===== config.mk =====
export PLATFORM = ihp-sg13g2
export DESIGN_NAME = cordic_host_ctrl
export DESIGN_NICKNAME = d
export VERILOG_FILES = /design/src/rtl/cordic_pkg.sv /design/src/rtl/cordic_host_ctrl.sv
export SDC_FILE = /design/constraint.sdc
export NUM_CORES = 1
export LEC_CHECK = 0
export BUFFER_PORTS_ARGS = -buffer_cell sg13g2_buf_2
export CORE_MARGIN = 24
export CORE_UTILIZATION = 45
export CTS_CLUSTER_SIZE = 5
export DETAILED_ROUTE_END_ITERATION = 16
export GPL_ROUTABILITY_DRIVEN = 0
export PLACE_DENSITY = 0.79
export SLEW_MARGIN = 10
export SYNTH_ARGS = -nofsm -noshare
export SYNTH_HDL_FRONTEND = slang
export SYNTH_SLANG_ARGS = --single-unit
export TNS_END_PERCENT = 30

===== constraint.sdc =====
create_clock -name clk -period 1 [get_ports clk]
set_input_delay 0.2 -clock clk [delete_from_list [all_inputs] [get_ports clk]]
set_output_delay 0.2 -clock clk [all_outputs]
set_load 0.01 [all_outputs]

===== src/rtl/cordic_pkg.sv =====
// Shared definitions for the CORDIC core and its host-side controller:
// operand format, mode encoding and controller state encoding.
package cordic_pkg;

  localparam int W    = 16;
  localparam int FRAC = 8;

  localparam logic MODE_ROT = 1'b1;
  localparam logic MODE_VEC = 1'b0;

  // Sign-magnitude negative zero: sign set, magnitude clear.
  localparam logic [W-1:0] NEG_ZERO = {1'b1, {(W-1){1'b0}}};

  typedef enum logic [1:0] {
    S_IDLE = 2'd0,
    S_LOAD = 2'd1,
    S_RUN  = 2'd2,
    S_DONE = 2'd3
  } state_t;

endpackage


===== src/rtl/cordic_host_ctrl.sv =====
// Host-side initiator for the iterative cordic core: accepts one job, restarts
// the core, waits its fixed latency, captures and returns the tagged results.
module cordic_host_ctrl #(
  parameter int W       = cordic_pkg::W,
  parameter int LATENCY = 16,
  parameter int TAG_W   = 4
) (
  input  logic             clk,
  input  logic             reset,
  input  logic             cmd_valid,
  output logic             cmd_ready,
  input  logic             cmd_mode,
  input  logic [W-1:0]     cmd_x,
  input  logic [W-1:0]     cmd_y,
  input  logic [W-1:0]     cmd_z,
  output logic             cor_mode,
  output logic [W-1:0]     cor_x,
  output logic [W-1:0]     cor_y,
  output logic [W-1:0]     cor_z,
  output logic             cor_reset,
  input  logic [W-1:0]     cor_res1,
  input  logic [W-1:0]     cor_res2,
  output logic             rsp_valid,
  input  logic             rsp_ready,
  output logic [W-1:0]     rsp_res1,
  output logic [W-1:0]     rsp_res2,
  output logic             rsp_mode,
  output logic [TAG_W-1:0] rsp_tag,
  output logic             busy
);
  import cordic_pkg::*;

  localparam int CNT_W = $clog2(LATENCY + 1);
  localparam logic [W-1:0] L_NEG_ZERO = {1'b1, {(W-1){1'b0}}};

  function automatic logic [W-1:0] normalise(input logic [W-1:0] v);
    return (v == L_NEG_ZERO) ? '0 : v;
  endfunction

  state_t             r_state;
  state_t             w_next_state;
  logic [CNT_W-1:0]   r_cnt;
  logic [TAG_W-1:0]   r_tag_cnt;
  logic               r_cor_mode;
  logic [W-1:0]       r_cor_x;
  logic [W-1:0]       r_cor_y;
  logic [W-1:0]       r_cor_z;
  logic               r_cor_reset;
  logic [W-1:0]       r_rsp_res1;
  logic [W-1:0]       r_rsp_res2;
  logic               r_rsp_mode;
  logic [TAG_W-1:0]   r_rsp_tag;
  logic               w_accept;
  logic               w_cnt_done;

  assign w_accept   = (r_state == S_IDLE) && cmd_valid;
  assign w_cnt_done = (r_cnt == CNT_W'(LATENCY - 1));

  // NOTE: reset is synchronous here, so it lives inside the clocked block and
  // every register, state included, is updated with non-blocking assignments.
  always_ff @(posedge clk) begin
    if (!reset) r_state <= S_IDLE;
    else        r_state <= w_next_state;
  end

  // NOTE: next_state gets a default first so no path through the case infers a latch.
  always_comb begin
    w_next_state = r_state;
    case (r_state)
      S_IDLE: if (cmd_valid)  w_next_state = S_LOAD;
      S_LOAD:                 w_next_state = S_RUN;
      S_RUN:  if (w_cnt_done) w_next_state = S_DONE;
      S_DONE: if (rsp_ready)  w_next_state = S_IDLE;
      default:                w_next_state = S_IDLE;
    endcase
  end

  always_ff @(posedge clk) begin
    if (!reset) begin
      r_cnt       <= '0;
      r_tag_cnt   <= '0;
      r_cor_mode  <= 1'b0;
      r_cor_x     <= '0;
      r_cor_y     <= '0;
      r_cor_z     <= '0;
      r_cor_reset <= 1'b0;
      r_rsp_res1  <= '0;
      r_rsp_res2  <= '0;
      r_rsp_mode  <= 1'b0;
      r_rsp_tag   <= '0;
    end else begin
      // Registered so the core sees a glitch-free restart pulse during LOAD.
      r_cor_reset <= (w_next_state != S_LOAD);

      if (w_accept) begin
        r_cor_mode <= cmd_mode;
        r_cor_x    <= cmd_x;
        r_cor_y    <= cmd_y;
        r_cor_z    <= cmd_z;
        r_rsp_tag  <= r_tag_cnt;
        r_tag_cnt  <= r_tag_cnt + 1'b1;
      end

      if (r_state == S_LOAD)     r_cnt <= '0;
      else if (r_state == S_RUN) r_cnt <= r_cnt + 1'b1;

      if ((r_state == S_RUN) && w_cnt_done) begin
        r_rsp_res1 <= normalise(cor_res1);
        r_rsp_res2 <= normalise(cor_res2);
        r_rsp_mode <= r_cor_mode;
      end
    end
  end

  assign cmd_ready = (r_state == S_IDLE);
  assign busy      = (r_state != S_IDLE);
  assign rsp_valid = (r_state == S_DONE);
  assign cor_mode  = r_cor_mode;
  assign cor_x     = r_cor_x;
  assign cor_y     = r_cor_y;
  assign cor_z     = r_cor_z;
  assign cor_reset = r_cor_reset;
  assign rsp_res1  = r_rsp_res1;
  assign rsp_res2  = r_rsp_res2;
  assign rsp_mode  = r_rsp_mode;
  assign rsp_tag   = r_rsp_tag;

endmodule


**Word level (Yosys, flattened, before mapping)**

Index checks and enable logic that the tools add are counted.

- Add/subtract/negate cells: 2
- Equality and inequality tests: 7
- Muxes and demuxes: 6
- Bitwise gates (word level): 1
- Reductions and logical operators: 5

Operators with widths:

| operator | number |
|---|---|
| 16-bit equality test, second input constant | 2 |
| 16-bit 2-to-1 mux | 2 |
| 2-bit case mux with 4 select lines | 1 |
| 2-bit 2-to-1 mux | 3 |
| 5-bit by 1-bit adder with 5-bit output, second input constant | 1 |
| 5-bit by 4-bit equality test with 1-bit output, second input constant | 1 |
| 4-bit by 1-bit adder with 4-bit output, second input constant | 1 |
| 2-bit equality test, second input constant | 2 |
| 2-bit by 1-bit equality test with 1-bit output, second input constant | 1 |
| 1-bit logical AND | 2 |
| 2-bit logical NOT | 1 |
| 2-bit by 1-bit != test with 1-bit output, second input constant | 1 |
| 2-bit nonzero test | 1 |
| 2-bit OR reduction | 1 |
| 1-bit NOT | 1 |

- Bits in registers: 98
- Input port bits: 85

**Depth between registers and ports, before layout**

- Depth in word-level cells: 4
- Mapped depth: 7
- Gate-level depth less buffers: 4

**Worst setup path before layout**

No wires, ideal clock.

- Kind: reg-to-reg
- From: register r_state[1]
- To: register r_rsp_res1[0], in the netlist rsp_res1[0]
- Data arrival time: 973 ps
- Path slack: -99 ps
- Cell stages (with the launch flop): 8
- Cell sequence: dfrbpq_1 -> buf_8 -> nand4_1 -> nor4_2 -> buf_2 -> buf_8 -> nand2_1 -> a21oi_1

- Word-level cells in the longest chain between the ends: 2

RTL lines:

| element | RTL line | source |
|---|---|---|
| start: declaration | cordic_host_ctrl.sv:40 | `state_t r_state;` |
| start signal: assignment | cordic_host_ctrl.sv:63 | `else r_state <= w_next_state;` |
| 2-bit equality test | cordic_host_ctrl.sv:107 | `if ((r_state == S_RUN) && w_cnt_done) begin` |
| 1-bit logical AND | cordic_host_ctrl.sv:107 |  |
| end signal: assignment | cordic_host_ctrl.sv:108 | `r_rsp_res1 <= normalise(cor_res1);` |
| end: declaration | cordic_host_ctrl.sv:49 | `logic [W-1:0] r_rsp_res1;` |

No other way between the ends.
A chain may end at the register's enable or synchronous reset.

**Worst setup path in the final report**

- From: register r_state[1]
- To: register r_rsp_res1[6], in the netlist rsp_res1[6]

The elaborated chain is that of the path after synthesis.

==> results.txt <==
TritonCTS built the clock tree. The critical path is of the reg2reg type. The count of input and output buffers works out to 174. The number of global-route vias before repair is 4524, and the die area is 32700 um2. The flow ran to the end, but the final reports show violations. The run gives 0 as the number of endpoints with negative hold slack in the final report. After the flow finishes, the layout carries non-filler instances totaling 808. The simple-gate area share of the yosys netlist came out at 0.228. In this run, distinct cell masters in the synthesized netlist total 25.

The biggest cell delay along the critical path is 0.20 ns, and the wire length on Metal4 is 418 um. The number of buffers and inverters on the critical path is 3. The number of clock sinks is 98. The tools report the post-place setup slack as -0.180 ns.

After synthesis, the largest family of logic cells by area is simple AND/OR/NAND/NOR gates. The die is 181 um tall. The number of max-fanout violations in the final report was 1; the tap cell count was 0. The share of total power in sequential cells came out at 0.641. The total inserted antenna cells is 0. After clock tree synthesis, the clock-pin slew on the worst setup and hold paths is 0.04 ns. The per-cell routed wire length works out to 25.8 um.

The run gives 0.706 as the core occupancy in the finished layout. The total half-perimeter wirelength after legalization and detailed placement came out at 16.1 mm. Dividing total power by cell area gives a power density of 718 nW/um2. The cell type with the highest aggregate area in the netlist is sg13g2_dfrbpq_1. In the routed layout, each cell is associated on average with a via count of 5.23. For this design, the slowest cell found on the critical path is sg13g2_dfrbpq_2. The run gives 175 as the total I/O pin count. The final route contains 4223 vias. The clock share of power came out at 0.261. The leakage power summed over all cells was 406 nW. The area added between synthesis and finish works out to 51.8%. The switching component of the power was 0.00149 W. The share of the clock period used by the worst path after layout is 1.14, and the clock period minus worst slack is 1.14 ns. Setup repair after global routing could not meet its margin everywhere. The run gives 0 as the final number of max-transition violations. For the number of antenna violations at the first check in global routing, the log shows 0. The number of placed cells counting well taps was 764; the signal arrival time at the worst endpoint was 1.34 ns.

The final number of setup-violating endpoints is 81. The longest clock path from root to sink contains 2 buffers. The logs give 1.20 ns for the required time at the endpoint of the critical path and 0 for the aggregate global routing overflow.

The floorplan step defined a core boundary enclosing 17000 um2. The class of the most critical hold timing path was in2reg. The headroom to the max-slew limit was 0.902.

Most frequent cell on the critical path: sg13g2_buf_16. The tools report the global-route usage over all layers as 0.0816. Register bit count reported by yosys: 98. Clock tree synthesis selected as its root buffer the cell sg13g2_buf_4. The ratio of cells with drive above 1 in the final layout came out at 0.354. For the worst-skew pair, the clock arrives at the later sink with an insertion delay of 0.33 ns. The internal portion of the total power is 0.00715 W.

The wire length of the first global-routing pass was 30.7 mm; the highest ir drop seen on vdd was 14300 uV. The proportion of netlist area held by the largest area contributor came out at 0.606. The cell class contributing the biggest share of worst-path delay is simple AND/OR/NAND/NOR gates. The overall die width is 181 um. Yosys attributes the largest share of cell area to sg13g2_dfrbpq_1 (61%), sg13g2_a21oi_1 (11%), sg13g2_nand2_1 (8.2%), sg13g2_nand3_1 (6.5%), sg13g2_nand2b_1 (4.1%). For the number of remaining DRC errors, the log shows 0.

Synthesis produced a netlist whose cell count is 455. In the synthesized netlist the dominant register cell turns out to be sg13g2_dfrbpq_1. The tools report the kind of capture point of the worst setup path as a flop. The first detailed-routing pass took 4 iterations. The maximum number of pins on one net before global-route repair was 17; the slew at the pin closest to its max-slew limit was 0.245 ns. The final reports fail on fanout limit, setup timing.

The H-tree depth was 4; the cell row count was 34. Hold timing on the final database bottoms out at a slack of 0.0248 ns. The max capacitance violation total was 0; the number of buffers inserted during clock tree synthesis was 17. The clock arrives with 0.00376 ns of skew. The mapped netlist covers 7920 um2. The logs give 11.2 mm for the routed length on Metal2 and 0.465 for the starting utilization of the core area.

The net count of the finished layout is 881. The final setup slack of the worst path came out at -0.137 ns. The average instance in the mapped netlist occupies 17.4 um2. The net switching share of the total power was 0.172. Static timing analysis puts the maximum clock frequency at 879 MHz. The multiplexer area fraction after synthesis is 0, and the fraction of the yosys area taken by sequential cells is 0.606. For the total length of routed Metal3 wires, the log shows 9.23 mm. Of all nets on the critical path, the largest fanout is 7.

The signal on the critical path passes through nand4_1, nor4_2, buf_8, buf_16, buf_16, nand2_1, a21oi_1. The number of warnings printed during yosys synthesis was 1; the final wirelength was 20.8 mm. In this run the remaining antenna-violating nets after routing total 0.

The tools report the logic gate share of total power as 0.097. In this run, the number of DRC markers left after iteration 0 of detailed routing was 215. The worst setup path is launched from a flop. The area share of xor/xnor cells in the synthesized design came out at 0.00733. The compound-gate portion of the synthesized area was 0.113.
-- flip-flops by register name (all words and copies together), names as in the netlist, 2 cells and up --
| signal | flops |
|---|---|
| cor_x | 16 |
| cor_y | 16 |
| cor_z | 16 |
| rsp_res1 | 16 |
| rsp_res2 | 16 |
| r_cnt | 5 |
| r_tag_cnt | 4 |
| rsp_tag | 4 |
| r_state | 2 |
-- cell usage after synthesis, types with 2 or more instances --
library cell     instances
sg13g2_buf_1            32
sg13g2_nand3_1          57
sg13g2_and2_1            2
sg13g2_nor2_1            6
sg13g2_nor4_1            6
sg13g2_xor2_1            4
sg13g2_nor2b_1           2
sg13g2_nor3_1            4
sg13g2_nand4_1           4
sg13g2_o21ai_1           4
sg13g2_nand2b_1         36
sg13g2_buf_8             4
sg13g2_a21oi_1          92
sg13g2_dfrbpq_1         98
sg13g2_nand2_1          90
sg13g2_or3_1             2
sg13g2_inv_1             4
-- layer usage --
layer | vias up | part of all wire | GRT usage
Metal1 | 2224 | - | -
Metal2 | 1915 | 0.54 | 0.203
Metal3 | 82 | 0.44 | 0.131
Metal4 | 2 | 0.020 | 0
Metal5 | - | 0.00019 | 0
-- power groups by stage --
stage                     Sequential (W)  Clock (W)  Combinational (W)
after floorplan                  0.00561          0           0.000288
after CTS                        0.00554    0.00231           0.000814
after detailed placement         0.00559          0           0.000745
after global routing             0.00554    0.00246           0.000927
final                            0.00554    0.00225           0.000841
after global placement           0.00559          0           0.000729
-- layout make-up --
type,count,area (um2)
Timing Repair Buffer,262,3050
Inverter,4,34.5
Clock buffer,17,392
Sequential cell,98,4800
Clock inverter,14,76.2
Multi-Input combinational cell,315,2950
Tie cell,98,711
Fill cell,786,5000
-- worst paths after layout --
kind,startpoint,to,slack (ns),cells past startpoint
worst min register to register,cor_z[0]$_SDFFE_PN0P_,cor_z[0]$_SDFFE_PN0P_,0.30,2
worst max register to register,r_state[1]$_SDFF_PN0_,rsp_res1[6]$_SDFFE_PN0P_,-0.14,7
worst min-delay path,rsp_ready,r_state[1]$_SDFF_PN0_,0.02,2
worst max-delay path,r_state[1]$_SDFF_PN0_,rsp_res1[6]$_SDFFE_PN0P_,-0.14,7
-- per-stage QoR --
| step | TNS (ns) | total power [W] | cell area, um2 |
|---|---|---|---|
| after floorplan | -2.80 | 0.00590 | 8630 |
| after global placement | -1.56 | 0.00632 | 10600 |
| after detailed placement | -4.42 | 0.00634 | 10600 |
| after CTS | -5.16 | 0.00866 | 11600 |
| after global routing | -10.17 | 0.00893 | 12000 |
| final | -3.57 | 0.00863 | 12000 |
-- worst reg2reg max path: stages, from the launching register on --
cell,delay (ns)
sg13g2_dfrbpq_2,0.20
sg13g2_nand4_1,0.16
sg13g2_nor4_2,0.16
sg13g2_buf_8,0.14
sg13g2_buf_16,0.09
sg13g2_buf_16,0.07
sg13g2_nand2_1,0.08
sg13g2_a21oi_1,0.10
-- layout by cell type (no fill, tap or decap), types with 5 or more instances in the layout --
cell	count
sg13g2_buf_4	8
sg13g2_inv_1	17
sg13g2_a21oi_2	20
sg13g2_nor4_1	6
sg13g2_tiehi	98
sg13g2_a21oi_1	72
sg13g2_nand2_1	69
sg13g2_nand2b_1	35
sg13g2_buf_2	183
sg13g2_buf_16	12
sg13g2_buf_1	41
sg13g2_dfrbpq_1	96
sg13g2_nand2_2	21
sg13g2_nand3_1	57
sg13g2_nor2_1	5
sg13g2_buf_8	35
-- cells by family after synthesis --
group / after synthesis
DFF: 98
and+or+nand+nor: 213
xor gates and xnor gates: 4
AOI/OAI and AO/OA: 98
buffers and inverters: 41
other: 1
-- timing repair --
action	CTS	global route
pin swaps	28	19
hold endpoints to repair	0	0
setup endpoints to repair	70	93
hold buffers	0	0
resized for setup	60	48
cloned	0	0
setup buffers	12	2
(Power assumes the default switching activity.)
